===== src/rtl/subleq_sequencer_if.sv =====
`default_nettype none
// ============================================================================
// Module      : subleq_sequencer_if
// Description : Memory and subtractor bus seen by the SUBLEQ control sequencer.
// Revision    : 1.0 - initial release
// ============================================================================
interface subleq_sequencer_if #(
    parameter int DATA_WIDTH = 8
);
    logic                  start;
    logic [DATA_WIDTH-1:0] mem_addr;
    logic                  mem_rd_en;
    logic                  mem_wr_en;
    logic [DATA_WIDTH-1:0] mem_wdata;
    logic [DATA_WIDTH-1:0] mem_rdata;
    logic                  mem_ready;
    logic [DATA_WIDTH-1:0] sub_a;
    logic [DATA_WIDTH-1:0] sub_b;
    logic                  sub_show;
    logic [DATA_WIDTH-1:0] sub_diff;
    logic                  sub_leq;
    logic [DATA_WIDTH-1:0] pc_out;
    logic                  busy;
    logic                  halt;
    logic                  retire;

    // Sequencer side: masters the memory bus and drives the subtractor operands.
    modport master (
        input  start, mem_rdata, mem_ready, sub_diff, sub_leq,
        output mem_addr, mem_rd_en, mem_wr_en, mem_wdata,
        output sub_a, sub_b, sub_show, pc_out, busy, halt, retire
    );

    // Environment side: memory, subtractor and the controlling host.
    modport slave (
        output start, mem_rdata, mem_ready, sub_diff, sub_leq,
        input  mem_addr, mem_rd_en, mem_wr_en, mem_wdata,
        input  sub_a, sub_b, sub_show, pc_out, busy, halt, retire
    );
endinterface
`default_nettype wire


===== src/rtl/subleq_sequencer.sv =====
`default_nettype none
// ============================================================================
// Module      : subleq_sequencer
// Description : Fetch/load/execute/write-back control FSM for a SUBLEQ machine.
// Revision    : 1.0 - initial release
// ============================================================================
module subleq_sequencer #(
    parameter int                    DATA_WIDTH = 8,
    parameter logic [DATA_WIDTH-1:0] RESET_PC   = '0
) (
    input  logic               clk,
    input  logic               rst,
    subleq_sequencer_if.master bus
);

    localparam logic [DATA_WIDTH-1:0] c_ONE      = DATA_WIDTH'(1);
    localparam logic [DATA_WIDTH-1:0] c_TWO      = DATA_WIDTH'(2);
    localparam logic [DATA_WIDTH-1:0] c_THREE    = DATA_WIDTH'(3);
    localparam logic [DATA_WIDTH-1:0] c_ALL_ONES = '1;

    typedef enum logic [3:0] {
        S_IDLE    = 4'd0,
        S_FETCH_A = 4'd1,
        S_FETCH_B = 4'd2,
        S_FETCH_C = 4'd3,
        S_LOAD_A  = 4'd4,
        S_LOAD_B  = 4'd5,
        S_EXEC    = 4'd6,
        S_WRITE   = 4'd7,
        S_HALTED  = 4'd8
    } state_t;

    state_t                r_state;
    state_t                w_state_nxt;
    logic [DATA_WIDTH-1:0] r_pc;
    logic [DATA_WIDTH-1:0] r_a_addr;
    logic [DATA_WIDTH-1:0] r_b_addr;
    logic [DATA_WIDTH-1:0] r_c_addr;
    logic [DATA_WIDTH-1:0] r_sub_a;
    logic [DATA_WIDTH-1:0] r_sub_b;
    logic [DATA_WIDTH-1:0] r_diff;
    logic                  r_leq;
    logic                  r_retire;

    logic [DATA_WIDTH-1:0] w_addr;
    logic                  w_rd_en;
    logic                  w_wr_en;
    logic [DATA_WIDTH-1:0] w_wdata;
    logic                  w_show;
    logic                  w_retire_nxt;
    logic [DATA_WIDTH-1:0] w_pc_nxt;
    logic                  w_rd_done;

    assign w_rd_done = w_rd_en & bus.mem_ready;

    always_ff @(posedge clk) begin
        if (rst) begin
            r_state  <= S_IDLE;
            r_pc     <= RESET_PC;
            r_a_addr <= '0;
            r_b_addr <= '0;
            r_c_addr <= '0;
            r_sub_a  <= '0;
            r_sub_b  <= '0;
            r_diff   <= '0;
            r_leq    <= 1'b0;
            r_retire <= 1'b0;
        end else begin
            r_state  <= w_state_nxt;
            r_retire <= w_retire_nxt;
            r_pc     <= w_pc_nxt;
            if (w_rd_done) begin
                case (r_state)
                    S_FETCH_A: r_a_addr <= bus.mem_rdata;
                    S_FETCH_B: r_b_addr <= bus.mem_rdata;
                    S_FETCH_C: r_c_addr <= bus.mem_rdata;
                    S_LOAD_A:  r_sub_b  <= bus.mem_rdata;
                    S_LOAD_B:  r_sub_a  <= bus.mem_rdata;
                    default: ;
                endcase
            end
            if (r_state == S_EXEC) begin
                r_diff <= bus.sub_diff;
                r_leq  <= bus.sub_leq;
            end
        end
    end

    always_comb begin
        w_state_nxt  = r_state;
        w_addr       = '0;
        w_rd_en      = 1'b0;
        w_wr_en      = 1'b0;
        w_wdata      = '0;
        w_show       = 1'b0;
        w_retire_nxt = 1'b0;
        w_pc_nxt     = r_pc;
        case (r_state)
            S_IDLE: begin
                if (bus.start) w_state_nxt = S_FETCH_A;
            end
            S_FETCH_A: begin
                w_addr  = r_pc;
                w_rd_en = 1'b1;
                if (bus.mem_ready) w_state_nxt = S_FETCH_B;
            end
            S_FETCH_B: begin
                w_addr  = r_pc + c_ONE;
                w_rd_en = 1'b1;
                if (bus.mem_ready) w_state_nxt = S_FETCH_C;
            end
            S_FETCH_C: begin
                w_addr  = r_pc + c_TWO;
                w_rd_en = 1'b1;
                if (bus.mem_ready) w_state_nxt = S_LOAD_A;
            end
            S_LOAD_A: begin
                w_addr  = r_a_addr;
                w_rd_en = 1'b1;
                if (bus.mem_ready) w_state_nxt = S_LOAD_B;
            end
            S_LOAD_B: begin
                w_addr  = r_b_addr;
                w_rd_en = 1'b1;
                if (bus.mem_ready) w_state_nxt = S_EXEC;
            end
            S_EXEC: begin
                w_show      = 1'b1;
                w_state_nxt = S_WRITE;
            end
            S_WRITE: begin
                w_addr  = r_b_addr;
                w_wr_en = 1'b1;
                w_wdata = r_diff;
                if (bus.mem_ready) begin
                    w_retire_nxt = 1'b1;
                    // A taken branch to the all-ones address is the halt idiom.
                    if (r_leq && (r_c_addr == c_ALL_ONES)) begin
                        w_state_nxt = S_HALTED;
                    end else if (r_leq) begin
                        w_pc_nxt    = r_c_addr;
                        w_state_nxt = S_FETCH_A;
                    end else begin
                        w_pc_nxt    = r_pc + c_THREE;
                        w_state_nxt = S_FETCH_A;
                    end
                end
            end
            S_HALTED: begin
                w_state_nxt = S_HALTED;
            end
            default: begin
                w_state_nxt = S_IDLE;
            end
        endcase
    end

    // Strobes are masked by reset so no access can complete on the reset edge.
    assign bus.mem_addr  = w_addr;
    assign bus.mem_rd_en = w_rd_en & ~rst;
    assign bus.mem_wr_en = w_wr_en & ~rst;
    assign bus.mem_wdata = w_wdata;
    assign bus.sub_a     = r_sub_a;
    assign bus.sub_b     = r_sub_b;
    assign bus.sub_show  = w_show;
    assign bus.pc_out    = r_pc;
    assign bus.busy      = (r_state != S_IDLE) && (r_state != S_HALTED);
    assign bus.halt      = (r_state == S_HALTED);
    assign bus.retire    = r_retire;

endmodule
`default_nettype wire


===== src/flat_wrapper.sv =====
// flat-port wrapper written by rule: the top's interface ports become plain ports
module subleq_sequencer_flat 
#(
    parameter int                    DATA_WIDTH = 8,
    parameter logic [DATA_WIDTH-1:0] RESET_PC   = '0
)
  (clk, rst, bus_start, bus_mem_rdata, bus_mem_ready, bus_sub_diff, bus_sub_leq, bus_mem_addr, bus_mem_rd_en, bus_mem_wr_en, bus_mem_wdata, bus_sub_a, bus_sub_b, bus_sub_show, bus_pc_out, bus_busy, bus_halt, bus_retire);
  subleq_sequencer_if #(.DATA_WIDTH(DATA_WIDTH)) bus_i ();
  input  logic clk;
  input  logic rst;
  input wire logic [$bits(bus_i.start)-1:0] bus_start;
  input wire logic [$bits(bus_i.mem_rdata)-1:0] bus_mem_rdata;
  input wire logic [$bits(bus_i.mem_ready)-1:0] bus_mem_ready;
  input wire logic [$bits(bus_i.sub_diff)-1:0] bus_sub_diff;
  input wire logic [$bits(bus_i.sub_leq)-1:0] bus_sub_leq;
  output wire logic [$bits(bus_i.mem_addr)-1:0] bus_mem_addr;
  output wire logic [$bits(bus_i.mem_rd_en)-1:0] bus_mem_rd_en;
  output wire logic [$bits(bus_i.mem_wr_en)-1:0] bus_mem_wr_en;
  output wire logic [$bits(bus_i.mem_wdata)-1:0] bus_mem_wdata;
  output wire logic [$bits(bus_i.sub_a)-1:0] bus_sub_a;
  output wire logic [$bits(bus_i.sub_b)-1:0] bus_sub_b;
  output wire logic [$bits(bus_i.sub_show)-1:0] bus_sub_show;
  output wire logic [$bits(bus_i.pc_out)-1:0] bus_pc_out;
  output wire logic [$bits(bus_i.busy)-1:0] bus_busy;
  output wire logic [$bits(bus_i.halt)-1:0] bus_halt;
  output wire logic [$bits(bus_i.retire)-1:0] bus_retire;
  assign bus_i.start = bus_start;
  assign bus_i.mem_rdata = bus_mem_rdata;
  assign bus_i.mem_ready = bus_mem_ready;
  assign bus_i.sub_diff = bus_sub_diff;
  assign bus_i.sub_leq = bus_sub_leq;
  assign bus_mem_addr = bus_i.mem_addr;
  assign bus_mem_rd_en = bus_i.mem_rd_en;
  assign bus_mem_wr_en = bus_i.mem_wr_en;
  assign bus_mem_wdata = bus_i.mem_wdata;
  assign bus_sub_a = bus_i.sub_a;
  assign bus_sub_b = bus_i.sub_b;
  assign bus_sub_show = bus_i.sub_show;
  assign bus_pc_out = bus_i.pc_out;
  assign bus_busy = bus_i.busy;
  assign bus_halt = bus_i.halt;
  assign bus_retire = bus_i.retire;
  subleq_sequencer #(.DATA_WIDTH(DATA_WIDTH), .RESET_PC(RESET_PC)) u_core (.clk(clk), .rst(rst), .bus(bus_i));
endmodule

===== config.mk =====
export PLATFORM = ihp-sg13g2
export DESIGN_NAME = subleq_sequencer_flat
export DESIGN_NICKNAME = d
export VERILOG_FILES = /design/src/rtl/subleq_sequencer_if.sv /design/src/rtl/subleq_sequencer.sv /design/src/flat_wrapper.sv
export SDC_FILE = /design/constraint.sdc
export NUM_CORES = 1
export LEC_CHECK = 0
export BUFFER_PORTS_ARGS = -buffer_cell sg13g2_buf_2
export CAP_MARGIN = 10
export CORE_ASPECT_RATIO = 1.4
export CORE_MARGIN = 25
export CORE_UTILIZATION = 25
export DETAILED_ROUTE_END_ITERATION = 16
export PLACE_DENSITY = 0.42
export SLEW_MARGIN = 10
export SYNTH_ARGS = -nofsm -noshare
export SYNTH_HDL_FRONTEND = slang
export SYNTH_SLANG_ARGS = --single-unit

===== constraint.sdc =====
create_clock -name clk -period 1.4 [get_ports clk]
set_input_delay 0 -clock clk [delete_from_list [all_inputs] [get_ports clk]]
set_output_delay 0 -clock clk [all_outputs]
set_load 0.01 [all_outputs]

# Word level (Yosys, flattened, before mapping)
# Cells that the tools add are included.
# word_totals
ff_bits,62
wordCells,66
out_inout_bits,46
# op_classes
n_reduce_logical,14
n_bitwise,6
mux,16
add_sub_neg,3
n_eq_ne,17
# ops
operator,n
one-hot mux 8 bit (5 select lines),1
one-hot mux 4 bit (9 select lines),1
two-way mux 4 bit,8
"adder 8 x 2 -> 8 bit, second input constant",2
"equality test 4 x 3 -> 1 bit, second input constant",4
two-way mux 8 bit,2
"inequality test 2 bit, second input constant",7
AND reduction 2 bit,5
"adder 8 x 1 -> 8 bit, second input constant",1
"equality test 4 x 2 -> 1 bit, second input constant",2
"equality test 8 bit, second input constant",1
AND reduction 7 bit,1
OR reduction 5 bit,1
"equality test 4 x 1 -> 1 bit, second input constant",1
"equality test 4 bit, second input constant",1
logical NOT 4 bit,1
two-way mux 1 bit,4
"inequality test 4 bit, second input constant",1
nonzero test 4 bit,1
OR reduction 2 bit,2
bitwise AND 1 bit,3
NOT 1 bit,3
AND reduction 3 bit,1
logical AND 1 bit,2

# Depth between registers and ports, before layout
# Gate-level depths: netlist of run 1.
# depth
word_depth,5
ltp_mapped,8

# Worst setup path before layout of run 1
# No wires, ideal clock.
# synth_path
kind,reg-to-reg
startpoint,register u_core.r_state[1]
endpoint,"register u_core.r_pc[7], in the netlist u_core.bus.pc_out[7]"
t_required_ps,1274
path_buffers,3
t_arrival_ps,957
setup_time_ps,126
path_stages_with_launch,9
slack_ps,317
cell_sequence,dfrbpq_1 > buf_8 > nand3_1 > or2_1 > buf_4 > or2_1 > buf_4 > o21ai_1 > a21oi_1
# synth_between
elab_chain_len,2
# synth_rtl
element,line,rtl
"start, declared",subleq_sequencer.sv:33,state_t r_state;
"start signal, assigned",subleq_sequencer.sv:69,r_state <= w_state_nxt;
equality test 4 x 3 -> 1 bit,subleq_sequencer.sv:98,case (r_state)
AND reduction 3 bit (no line),n/a,
"end signal, assigned",subleq_sequencer.sv:71,r_pc <= w_pc_nxt;
"end, declared",subleq_sequencer.sv:35,logic [DATA_WIDTH-1:0] r_pc;
# No other way between the ends.
# A chain may end at the register's enable or synchronous reset.

# Worst setup path after layout of run 1
# layout_path
startpoint,"register u_core.r_pc[3], in the netlist u_core.bus.pc_out[3]"
endpoint,output bus_mem_addr[7]
# layout_between
elab_chain_len,2
word_cells_on_any_way,3
cone_classes,add/sub (2); mux (1)
# layout_rtl
element,line,rtl
adder 8 x 1 -> 8 bit / adder 8 x 2 -> 8 bit (equally long branches),"subleq_sequencer.sv:108, subleq_sequencer.sv:113",
one-hot mux 8 bit (5 select lines) *,subleq_sequencer.sv:98,
"end, declared",flat_wrapper.sv:16,output wire logic [$bits(bus_i.mem_addr)-1:0] bus_mem_addr;
# Every way passes the cells marked *; elsewhere a longest branch is shown, timed or not.

==> results.txt, run 1 <==
----------------------------------------------------
[STA]
  Number of max-fanout violations in the final report ... 1
  Max-slew violations ... 0
  Final setup vio count ... 0
  Final-report hold violation count ... 0
  Post-Route Skew ... 6.86 ps
  Final worst path period need ... 1360 ps
  Actual slew at the worst max-slew pin ... 261 ps
  Setup repair after global routing missed its margin ... true
  Max-slew headroom ... 89.6%
  Post-Route Setup TNS ... 0 ps
  Period utilisation layout ... 97.3%
  Max Fclk ... 734 MHz

[Setup path]
  Register-to-Register Setup Slack ... 170 ps
  Crit-path max FO ... 3
  Largest delay share family, worst path ... simple AND/OR/NAND/NOR gates
  Depth of the worst register-to-register path ... 6
  Endpoint class of the critical path ... output port
  Worst path arrival time ... 1360 ps
  Cell-by-cell trace of the critical path ... nand4_1 -> nor3_2 -> and2_1 -> mux2_1 -> o21ai_1 -> buf_2
  Required time at the endpoint of the critical path ... 1400 ps
  Worst reg2reg startpoint ... u_core.r_state[3]
  Nature of the critical path startpoint ... flip-flop
  Critical setup path kind ... reg -> out
  Capturing point of the worst reg2reg path ... u_core.bus.pc_out[2]
  Slowest stage cell on the critical path ... sg13g2_dfrbpq_2
  Number of buffers and inverters on the critical path ... 1
  Stage delay of the slowest cell on the critical path ... 190 ps

[Power]
  Standby leakage power ... 998 nW
  Worst vdd rail ir drop ... 8.17 mV
  Pwr Density ... 604 mW/mm2

[Synth]
  Cell count after synthesis ... 410
  Number of distinct library cell variants in the gate-level netlist after synthesis ... 30
  Synth area leader ... sg13g2_dfrbpq_1
  Dominant cells by area after synthesis ... sg13g2_dfrbpq_1, sg13g2_nand2_1, sg13g2_a21oi_1
  Flip-flop and latch count after synthesis ... 62
  Fraction of synthesized area in multiplexers ... 0.594%
  Complex-gate fraction of the synthesized area ... 16.9%
  Post-synthesis share of cell area spent on and, or, nand and nor gates ... 26.6%
  Number of synthesis warnings ... 1
  Mapped cell area ... 0.00611 mm2
  Synthesized-area fraction occupied by xor and xnor cells ... 0.713%
  Combinational family with the most area after synthesis ... simple AND/OR/NAND/NOR gates
  Sequential area share after synthesis ... 49.7%
  Area share of the largest cell type after synthesis ... 49.7%
  Mean instance size in the synthesized netlist ... 14.9 um2

[Routing]
  Total via count in the routed design ... 3321
  Antenna-violating nets left ... 0
  Average wire per cell in the routed design ... 26.4 um
  Via density per instance ... 5.46
  Number of remaining DRC errors ... 0
  DR pass1 iterations ... 4
  Post-Route WL ... 16100 um
  1st-iter DRT viols ... 145

[Global route]
  Number of antenna violations at the first check in global routing ... 0
  Residual overflow from global routing ... 0
  Overall fraction of global-route tracks in use ... 5.20%
  Pin count of the biggest net entering global routing ... 17
  Vias in the first global route ... 3460
  Wire length of the first global-routing pass ... 24500 um

[Clock tree]
  Cts bufs inserted ... 17
  Worst-path clk slew ... 30 ps
  Worst-skew pair later-pin latency ... 290 ps
  Maximum count of clock buffers along a single path ... 2
  Total number of H-tree levels ... 4
  Total number of clock tree sinks ... 62
  Buffer type at the clock tree root ... sg13g2_buf_8
  CTS tree ... built

[Final layout]
  Share of cells above drive strength 1 ... 19.4%
  Diode count ... 0
  Commonest non-fill, non-tap cell in the layout ... sg13g2_nand2_1
  Fill cell total of the finished layout ... 1590
  Final net count ... 629
  P&R area growth vs syn ... 39.2%
  Most used cells in the layout excluding fill and tap cells ... sg13g2_nand2_1, sg13g2_buf_2, sg13g2_a21oi_1
  Post-route insts no fill ... 608

[Floorplan]
  Area of the core region ... 0.0239 mm2
  Cell row count ... 48
  Effective utilization at floorplan ... 25.6%
  Number of ports placed on the die boundary ... 67
  Width of the die ... 182 um
  Area of the die ... 0.0428 mm2
  Number of well-tap cells placed ... 0
  Die height ... 235 um

[Run status]
  Status ... finished, violations left
  Violations in the final reports ... max-fanout violations

[Place]
  Cell count after placement ... 559
  Buffers on Ports ... 66
  Final estimated routing congestion in global placement ... 0.488
  DPL Wire Length ... 12500 um

[Worst hold path]
  Hold-critical path depth ... 4
  Worst Min Path Start ... bus_mem_ready
  Class of the worst hold path ... in -> reg
  Hold Crit Endpoint ... u_core.r_state[1]

[Job]
  Max-cap check violation count ... 0

----------------------------------------------------
report_power, final:
group	switching, mW	internal [mW]	total [mW]
clock	0.661	1.71	2.37
sequential	0.0212	2.45	2.47
combinational	0.169	0.127	0.296
total	0.851	4.29	5.14
synthesized netlist by cell type:
| library cell | count |
|---|---|
| sg13g2_buf_4 | 2 |
| sg13g2_a22oi_1 | 20 |
| sg13g2_tiehi | 1 |
| sg13g2_a21oi_1 | 65 |
| sg13g2_inv_1 | 12 |
| sg13g2_nand3_1 | 10 |
| sg13g2_buf_1 | 21 |
| sg13g2_nor2_1 | 14 |
| sg13g2_nand2b_1 | 13 |
| sg13g2_buf_2 | 1 |
| sg13g2_nor4_1 | 5 |
| sg13g2_nor2_2 | 2 |
| sg13g2_nor4_2 | 1 |
| sg13g2_xor2_1 | 2 |
| sg13g2_mux2_1 | 2 |
| sg13g2_nor3_2 | 5 |
| sg13g2_nor3_1 | 5 |
| sg13g2_or2_1 | 9 |
| sg13g2_nand2b_2 | 1 |
| sg13g2_buf_8 | 3 |
| sg13g2_o21ai_1 | 25 |
| sg13g2_and3_1 | 1 |
| sg13g2_nand4_1 | 4 |
| sg13g2_nand3b_1 | 1 |
| sg13g2_dfrbpq_1 | 62 |
| sg13g2_nor2b_1 | 5 |
| sg13g2_and2_1 | 14 |
| sg13g2_xnor2_1 | 1 |
| sg13g2_nand2_1 | 102 |
| sg13g2_or3_1 | 1 |
per-layer routing:
| metal | up-vias | wire, um | share of wire, % | GRT usage [%] |
|---|---|---|---|---|
| Metal5 | - | 0 | 0 | 0 |
| Metal4 | 0 | 156 | 0.97 | 0 |
| Metal3 | 40 | 6360 | 40 | 7.26 |
| Metal2 | 1501 | 9540 | 59 | 14.4 |
| Metal1 | 1780 | - | - | - |
worst register-to-register path, stage by stage (launching register included):
cell and delay, ps:
sg13g2_dfrbpq_1 210, sg13g2_nand2b_2 200, sg13g2_or2_1 150, sg13g2_buf_1 140, sg13g2_nor3_2 180, sg13g2_a22oi_1 110, sg13g2_a21oi_1 100
cells by family after synthesis:
kind of cell	after synthesis
compound gates	110
xor+xnor	3
mux	2
other cells	1
flops	62
simple gates	193
buf+inv	39
state kept, by name, indices dropped and copies added (netlist names):
| register | flops |
|---|---|
| u_core.bus.pc_out | 8 |
| u_core.bus.retire | 1 |
| u_core.bus.sub_a | 8 |
| u_core.bus.sub_b | 8 |
| u_core.r_a_addr | 8 |
| u_core.r_b_addr | 8 |
| u_core.r_c_addr | 8 |
| u_core.r_diff | 8 |
| u_core.r_leq | 1 |
| u_core.r_state | 4 |
through the flow:
| step | power, mW | utilization [%] | hold WS [ps] | instance area, um2 | setup slack, ps |
|---|---|---|---|---|---|
| 2_1_floorplan | 2.63 | - | 106 | 6550 | 317 |
| 3_3_place_gp | 2.72 | 30.4 | 173 | 7260 | 115 |
| 3_5_place_dp | 2.72 | 30.4 | 176 | 7260 | 153 |
| 4_1_cts | 5.18 | 35.2 | 84.5 | 8400 | 0.126 |
| 5_1_grt | 5.30 | 35.7 | 98.4 | 8510 | -92.9 |
| 6_report | 5.14 | 35.7 | 98.2 | 8510 | 38.0 |
how the worst max path moves through the flow:
stage,slack (ps),from,cells past startpoint,end
floorplan,320,u_core.r_state[1],8,u_core.bus.pc_out[7]
finish,40,u_core.bus.pc_out[3],6,bus_mem_addr[7]
global placement,110,u_core.bus.pc_out[4],6,bus_mem_addr[7]
detailed placement,150,u_core.bus.pc_out[4],6,bus_mem_addr[7]
global route,-90,u_core.bus.pc_out[3],6,bus_mem_addr[7]
CTS,0.1,u_core.bus.pc_out[3],6,bus_mem_addr[7]
timing repair:
action,in CTS,in global routing
hold buffers,18,0
setup endpoints to repair,8,17
resized for setup,13,14
endpoints found under the hold margin,49,0
pin swaps,5,8
setup buffers,4,9
area by class of cell:
cell class	instances	area [um2]	share of cell area [%]
Clock buffer	17	749	8.81
Clock inverter	2	10.9	0.128
Inverter	12	65.3	0.768
Multi-Input combinational cell	308	2770	32.6
Sequential cell	62	3050	35.8
Tie cell	62	450	5.29
Timing Repair Buffer	145	1420	16.6
Note: power is estimated with default switching activity, not from simulation.
==> inputs of run 2 (changes only) <==
--- a/config.mk
+++ b/config.mk
@@ -5,13 +5,14 @@
 export SDC_FILE = /design/constraint.sdc
 export NUM_CORES = 1
 export LEC_CHECK = 0
-export BUFFER_PORTS_ARGS = -buffer_cell sg13g2_buf_2
+export ABC_AREA = 1
 export CAP_MARGIN = 10
 export CORE_ASPECT_RATIO = 1.4
 export CORE_MARGIN = 25
 export CORE_UTILIZATION = 25
 export DETAILED_ROUTE_END_ITERATION = 16
-export PLACE_DENSITY = 0.42
+export DONT_BUFFER_PORTS = 1
+export PLACE_DENSITY = 0.39
 export SLEW_MARGIN = 10
 export SYNTH_ARGS = -nofsm -noshare
 export SYNTH_HDL_FRONTEND = slang
==> results.txt, run 2 <==
----------------------------------------------------
[Run status]
  Status ... finished, violations left (unchanged)
  Violations in the final reports ... max-fanout violations (unchanged)

[Setup path]
  Endpoint class of the critical path ... output port (unchanged)
  Crit-path max FO ... 5 (was 3)
  Register-to-Register Setup Slack ... 180 ps (was 170 ps)
  Worst path arrival time ... 1310 ps (was 1360 ps)
  Critical Path Start ... u_core.r_state[2] (was u_core.bus.pc_out[3])
  Worst reg2reg startpoint ... u_core.r_state[2] (was u_core.r_state[3])
  Capturing point of the worst reg2reg path ... u_core.r_c_addr[3] (was u_core.bus.pc_out[2])
  Critical setup path kind ... reg -> out (unchanged)
  Depth of the worst register-to-register path ... 7 (was 6)
  Nature of the critical path startpoint ... flip-flop (unchanged)
  Required time at the endpoint of the critical path ... 1400 ps (about the same)

[Clock tree]
  Total number of clock tree sinks ... 62 (unchanged)
  Cts bufs inserted ... 17 (unchanged)
  Worst-skew pair later-pin latency ... 300 ps (was 290 ps)
  Total number of H-tree levels ... 4 (unchanged)
  CTS tree ... built (unchanged)
  Worst-path clk slew ... 30 ps (about the same)
  Maximum count of clock buffers along a single path ... 2 (unchanged)
  Buffer type at the clock tree root ... sg13g2_buf_8 (unchanged)

[STA]
  Final worst path period need ... 1310 ps (was 1360 ps)
  Period utilisation layout ... 93.6% (was 97.3%)
  Actual slew at the worst max-slew pin ... 286 ps (was 261 ps)
  Max-slew headroom ... 88.6% (was 89.6%)
  Post-Route Skew ... 5.27 ps (was 6.86 ps)
  Setup repair after global routing missed its margin ... true (unchanged)
  Max-slew violations ... 0 (unchanged)
  Final critical-path setup slack ... 89.5 ps (was 38.0 ps)
  Final setup vio count ... 0 (unchanged)
  Final-report hold violation count ... 0 (unchanged)
  Number of max-fanout violations in the final report ... 1 (unchanged)
  Max Fclk ... 763 MHz (was 734 MHz)

[Power]
  Share of power burned in combinational logic ... 8.4% (was 5.8%)
  Pwr Density ... 696 mW/mm2 (was 604 mW/mm2)
  Fraction of power spent switching nets ... 18.7% (was 16.6%)
  Int Pwr ... 4.41 mW (was 4.29 mW)
  Clock power frac ... 43.8% (was 46.2%)
  Standby leakage power ... 1040 nW (was 998 nW)
  Reg power frac ... 47.8% (was 48.1%)
  NetSw ... 1.01 mW (was 0.851 mW)
  Worst vdd rail ir drop ... 8.22 mV (was 8.17 mV)

[Routing]
  Routed wl Metal3 ... 7060 um (was 6360 um)
  Post-Route WL ... 15800 um (was 16100 um)
  Via density per instance ... 5.51 (was 5.46)
  Antenna-violating nets left ... 0 (unchanged)
  Metal2 Wirelength ... 8370 um (was 9540 um)
  DR pass1 iterations ... 4 (unchanged)
  1st-iter DRT viols ... 146 (was 145)
  Metal4 wirelength from detailed routing ... 341 um (was 156 um)
  Average wire per cell in the routed design ... 28.2 um (was 26.4 um)
  Number of remaining DRC errors ... 0 (unchanged)
  Total via count in the routed design ... 3081 (was 3321)

[Global route]
  Residual overflow from global routing ... 0 (unchanged)
  Pin count of the biggest net entering global routing ... 17 (unchanged)
  Overall fraction of global-route tracks in use ... 5.05% (was 5.20%)
  Wire length of the first global-routing pass ... 22900 um (was 24500 um)
  Number of antenna violations at the first check in global routing ... 0 (unchanged)
  Vias in the first global route ... 3076 (was 3460)

[Worst hold path]
  Hold-critical path depth ... 1 (was 4)
  Worst Min Path Start ... rst (was bus_mem_ready)
  Class of the worst hold path ... in -> out (was in -> reg)
  Hold Crit Endpoint ... bus_mem_wr_en (was u_core.r_state[1])

[Job]
  Max-cap check violation count ... 0 (unchanged)

[Synth]
  Area share of the largest cell type after synthesis ... 49.4% (was 49.7%)
  Dominant synthesized flop cell ... sg13g2_dfrbpq_1 (unchanged)
  Sequential area share after synthesis ... 49.4% (was 49.7%)
  Cell with the most instances after synthesis ... sg13g2_inv_1 (was sg13g2_nand2_1)
  Number of synthesis warnings ... 1 (unchanged)
  Mean instance size in the synthesized netlist ... 14.1 um2 (was 14.9 um2)
  Most instantiated cells after synthesis ... sg13g2_inv_1, sg13g2_o21ai_1, sg13g2_a21oi_1 (was sg13g2_nand2_1, sg13g2_a21oi_1, sg13g2_dfrbpq_1)
  Dominant cells by area after synthesis ... sg13g2_dfrbpq_1, sg13g2_o21ai_1, sg13g2_a21oi_1 (was sg13g2_dfrbpq_1, sg13g2_nand2_1, sg13g2_a21oi_1)
  Mapped cell area ... 0.00615 mm2 (was 0.00611 mm2)
  Number of distinct library cell variants in the gate-level netlist after synthesis ... 25 (was 30)
  Flip-flop and latch count after synthesis ... 62 (unchanged)
  Synth area leader ... sg13g2_dfrbpq_1 (unchanged)
  Cell count after synthesis ... 436 (was 410)

[Place]
  Cell area after placement ... 0.00660 mm2 (was 0.00726 mm2)
  DPL Wire Length ... 12400 um (was 12500 um)
  Dpl ws ... 198 ps (was 153 ps)
  Final estimated routing congestion in global placement ... 0.528 (was 0.488)
  Buffers on Ports ... 0 (was 66)

[Floorplan]
  Number of ports placed on the die boundary ... 67 (unchanged)
  Width of the die ... 183 um (was 182 um)
  Effective utilization at floorplan ... 25.7% (was 25.6%)
  Area of the die ... 0.0430 mm2 (was 0.0428 mm2)
  Number of well-tap cells placed ... 0 (unchanged)
  Die height ... 236 um (was 235 um)
  Area of the core region ... 0.0240 mm2 (was 0.0239 mm2)
  Cell row count ... 48 (unchanged)

[Final layout]
  Commonest non-fill, non-tap cell in the layout ... sg13g2_inv_1 (was sg13g2_nand2_1)
  Diode count ... 0 (unchanged)
  Share of cells above drive strength 1 ... 9.12% (was 19.4%)
  Fill cell total of the finished layout ... 1635 (was 1590)
  Most used cells in the layout excluding fill and tap cells ... sg13g2_inv_1, sg13g2_o21ai_1, sg13g2_a21oi_1 (was sg13g2_nand2_1, sg13g2_buf_2, sg13g2_a21oi_1)
  P&R area growth vs syn ... 26.7% (was 39.2%)
  Final net count ... 580 (was 629)
  Final non-filler cell area ... 0.00779 mm2 (was 0.00851 mm2)

----------------------------------------------------
==> run 2: cells by family after synthesis <==
kind of cell,share of synthesized area (%)
AO/OA/AOI/OAI,21.2
XOR/XNOR,0.472
buffers and inverters,11.8
flip-flops,49.4
AND/OR/NAND/NOR,16.9
other,0.118
==> run 2: how the worst max path moves through the flow <==
stage               cells past startpoint  slack (ps)                    to
floorplan                               7         400      u_core.r_diff[6]
global placement                        7         190  u_core.bus.pc_out[7]
detailed placement                      7         200  u_core.bus.pc_out[7]
CTS                                     7          10       bus_mem_addr[7]
global route                            6          -7       bus_mem_addr[4]
finish                                  7          90       bus_mem_addr[7]
==> run 2: power by group through the flow <==
stage / Sequential (mW) / Clock (mW) / Combinational [mW]
after global placement: 2.61 / 0 / 0.379
after global routing: 2.60 / 2.51 / 0.514
after floorplan: 2.58 / 0 / 0.332
after CTS: 2.59 / 2.43 / 0.443
after detailed placement: 2.61 / 0 / 0.376
final: 2.59 / 2.37 / 0.453
==> run 2: timing repair <==
action,in CTS,in global routing
resized for setup,7,12
pin swaps,2,5
setup endpoints to repair,3,14
hold buffers,20,0
endpoints found under the hold margin,56,0
setup buffers,2,4
cloned,0,0
==> run 2: stage by stage <==
step	cells	setup TNS (ps)	util, %	total power [mW]	hold WS, ps
after floorplan	497	0	-	2.92	138
after global placement	514	0	27.6	2.99	60.6
after detailed placement	514	0	27.6	2.99	59.0
after CTS	555	0	32.3	5.46	26.2
after global routing	559	-6.78	32.5	5.62	57.8
final	559	0	32.5	5.42	44.5
==> run 2: critical path, cell delays in order (launching register included) <==
cell and delay, ps:
sg13g2_dfrbpq_1 220, sg13g2_nor2_2 150, sg13g2_nand2_2 90, sg13g2_buf_1 80, sg13g2_a21oi_1 140, sg13g2_nand4_1 120, sg13g2_and2_1 100, sg13g2_o21ai_1 120
==> run 2: cell type report <==
| class | instances | area [um2] | share of cell area [%] |
|---|---|---|---|
| inverter | 80 | 464 | 5.96 |
| clock inverter | 2 | 10.9 | 0.140 |
| sequential | 62 | 3040 | 39.1 |
| timing repair buffer | 65 | 666 | 8.55 |
| clock buffer | 17 | 749 | 9.62 |
| multi-input combinational | 271 | 2410 | 30.9 |
| tie | 62 | 450 | 5.78 |
==> run 2: metal layers <==
layer	vias up	GRT usage, %	part of all wire (%)
Metal1	1653	-	-
Metal4	0	0	2.2
Metal2	1385	12.8	53
Metal5	-	0	0
Metal3	43	7.97	45
==> inputs of run 3 (changes only) <==
--- a/config.mk
+++ b/config.mk
@@ -8,10 +8,11 @@
 export ABC_AREA = 1
 export CAP_MARGIN = 10
 export CORE_ASPECT_RATIO = 1.4
-export CORE_MARGIN = 25
+export CORE_MARGIN = 20
 export CORE_UTILIZATION = 25
 export DETAILED_ROUTE_END_ITERATION = 16
 export DONT_BUFFER_PORTS = 1
+export HOLD_SLACK_MARGIN = 0.05
 export PLACE_DENSITY = 0.39
 export SLEW_MARGIN = 10
 export SYNTH_ARGS = -nofsm -noshare
==> results.txt, run 3 (synthesis results as in run 2) <==
----------------------------------------------------
[Floorplan]
  Number of well-tap cells placed ... 0 (unchanged)
  Cell row count ... 48 (unchanged)
  Number of ports placed on the die boundary ... 67 (unchanged)
  Width of the die ... 173 um (was 183 um)
  Area of the die ... 0.0389 mm2 (was 0.0430 mm2)
  Die height ... 226 um (was 236 um)
  Area of the core region ... 0.0240 mm2 (unchanged)
  Effective utilization at floorplan ... 25.7% (unchanged)

[Clock tree]
  Total number of H-tree levels ... 4 (unchanged)
  Total number of clock tree sinks ... 62 (unchanged)
  Cts bufs inserted ... 17 (unchanged)
  Buffer type at the clock tree root ... sg13g2_buf_8 (unchanged)
  Worst-skew pair later-pin latency ... 300 ps (about the same)
  Worst-path clk slew ... 30 ps (about the same)
  Maximum count of clock buffers along a single path ... 2 (unchanged)
  CTS tree ... built (unchanged)

[Setup path]
  Crit-path max FO ... 8 (was 5)
  Worst path arrival time ... 1290 ps (was 1310 ps)
  Critical setup path kind ... reg -> out (unchanged)
  Endpoint class of the critical path ... output port (unchanged)
  Required time at the endpoint of the critical path ... 1400 ps (about the same)
  Nature of the critical path startpoint ... flip-flop (unchanged)

[Power]
  Reg power frac ... 47.7% (was 47.8%)
  Worst vdd rail ir drop ... 7.00 mV (was 8.22 mV)
  Share of power burned in combinational logic ... 8.5% (was 8.4%)
  Standby leakage power ... 1040 nW (about the same)
  Clock power frac ... 43.8% (about the same)
  Post-layout total power ... 5.42 mW (about the same)
  NetSw ... 1.01 mW (about the same)
  Fraction of power spent switching nets ... 18.6% (was 18.7%)
  Int Pwr ... 4.41 mW (about the same)
  Pwr Density ... 692 mW/mm2 (was 696 mW/mm2)

[Global route]
  Residual overflow from global routing ... 0 (unchanged)
  Wire length of the first global-routing pass ... 22300 um (was 22900 um)
  Number of antenna violations at the first check in global routing ... 0 (unchanged)
  Vias in the first global route ... 3118 (was 3076)
  Pin count of the biggest net entering global routing ... 17 (unchanged)
  Overall fraction of global-route tracks in use ... 5.42% (was 5.05%)

[Routing]
  Number of remaining DRC errors ... 0 (unchanged)
  Via density per instance ... 5.53 (was 5.51)
  Routed wl Metal3 ... 6890 um (was 7060 um)
  Average wire per cell in the routed design ... 26.8 um (was 28.2 um)
  Post-Route WL ... 15100 um (was 15800 um)
  Total via count in the routed design ... 3117 (was 3081)
  Metal4 wirelength from detailed routing ... 645 um (was 341 um)
  Metal2 Wirelength ... 7600 um (was 8370 um)
  1st-iter DRT viols ... 183 (was 146)
  DR pass1 iterations ... 4 (unchanged)
  Antenna-violating nets left ... 0 (unchanged)

[Job]
  Max-cap check violation count ... 0 (unchanged)

[STA]
  Setup repair after global routing missed its margin ... true (unchanged)
  WHS ... 44.7 ps (was 44.5 ps)
  Period utilisation layout ... 92.3% (was 93.6%)
  Post-Route Setup TNS ... 0 ps (unchanged)
  Actual slew at the worst max-slew pin ... 265 ps (was 286 ps)
  Post-Route Skew ... 7.25 ps (was 5.27 ps)
  Max-slew violations ... 0 (unchanged)
  Final worst path period need ... 1290 ps (was 1310 ps)
  Final setup vio count ... 0 (unchanged)
  Max-slew headroom ... 89.4% (was 88.6%)
  Final-report hold violation count ... 0 (unchanged)
  Max Fclk ... 774 MHz (was 763 MHz)
  Number of max-fanout violations in the final report ... 1 (unchanged)

[Final layout]
  Fill cell total of the finished layout ... 1624 (was 1635)
  Share of cells above drive strength 1 ... 9.57% (was 9.12%)
  Most used cells in the layout excluding fill and tap cells ... sg13g2_inv_1, sg13g2_o21ai_1, sg13g2_a21oi_1 (unchanged)
  Diode count ... 0 (unchanged)
  Commonest non-fill, non-tap cell in the layout ... sg13g2_inv_1 (unchanged)
  Final net count ... 585 (was 580)
  Multi-input logic area ... 0.00240 mm2 (was 0.00241 mm2)
  Post-route insts no fill ... 564 (was 559)
  Area of all sequential standard cells ... 0.00304 mm2 (unchanged)
  P&R area growth vs syn ... 27.4% (was 26.7%)

[Place]
  DPL Wire Length ... 12100 um (was 12400 um)
  Buffers on Ports ... 0 (unchanged)
  Final estimated routing congestion in global placement ... 0.511 (was 0.528)
  Cell count after placement ... 522 (was 514)

[Run status]
  Status ... finished, violations left (unchanged)
  Violations in the final reports ... max-fanout violations (unchanged)

[Worst hold path]
  Class of the worst hold path ... in -> out (unchanged)

----------------------------------------------------
## run 3: cell count changes in the layout (fill, tap and decap cells not counted), sizes merged
cell | before | now
buf | 62 | 67
## run 3: layer usage
layer | vias to the layer above | GRT usage, % | share of wire [%]
Metal1 | 1665 | - | -
Metal2 | 1378 | 13.2 | 50
Metal3 | 74 | 8.85 | 46
Metal4 | 0 | 0 | 4.3
Metal5 | - | 0 | 0
## run 3: power by group through the flow
stage               clock network, mW  logic, mW  registers [mW]
floorplan                           0      0.332            2.58
global placement                    0      0.385            2.61
detailed placement                  0      0.380            2.61
CTS                              2.42      0.447            2.59
global route                     2.49      0.523            2.60
finish                           2.37      0.462            2.59
## run 3: repair_timing
item	in CTS	in global routing
setup endpoints to repair	5	14
gates cloned	0	0
setup buffers	1	2
endpoints found under the hold margin	59	0
hold buffers	20	0
pin swaps	3	3
resized for setup	4	11
## run 3: final timing paths
kind	start	end	slack [ps]	cells after the start
worst max-delay path	u_core.r_state[0]	bus_mem_wdata[7]	110	5
worst min-delay path	rst	bus_mem_wr_en	40	1
worst min register to register	u_core.r_a_addr[6]	u_core.r_a_addr[6]	290	2
worst max register to register	u_core.r_state[0]	u_core.r_c_addr[4]	220	6
## run 3: cell type report
class	count	area share, %
tie cells	62	5.74
repair buffers	70	9.17
clock inverters	2	0.139
clock buffers	17	9.56
multi-input cells	271	30.6
inverters	80	5.91
flip-flops and latches	62	38.8
## run 3: metrics by stage
step	instance area (um2)	utilization [%]	setup slack, ps
6_report	7830	32.7	108
3_5_place_dp	6680	27.9	202
2_1_floorplan	6590	-	398
4_1_cts	7790	32.5	8.86
5_1_grt	7830	32.7	-42.8
3_3_place_gp	6680	27.9	175
## run 3: critical path, cell delays in order, from the launching register on
cell and delay (ps):
sg13g2_dfrbpq_1 270, sg13g2_nand2_1 130, sg13g2_nor2_1 160, sg13g2_inv_1 120, sg13g2_buf_1 160, sg13g2_nor2_1 160
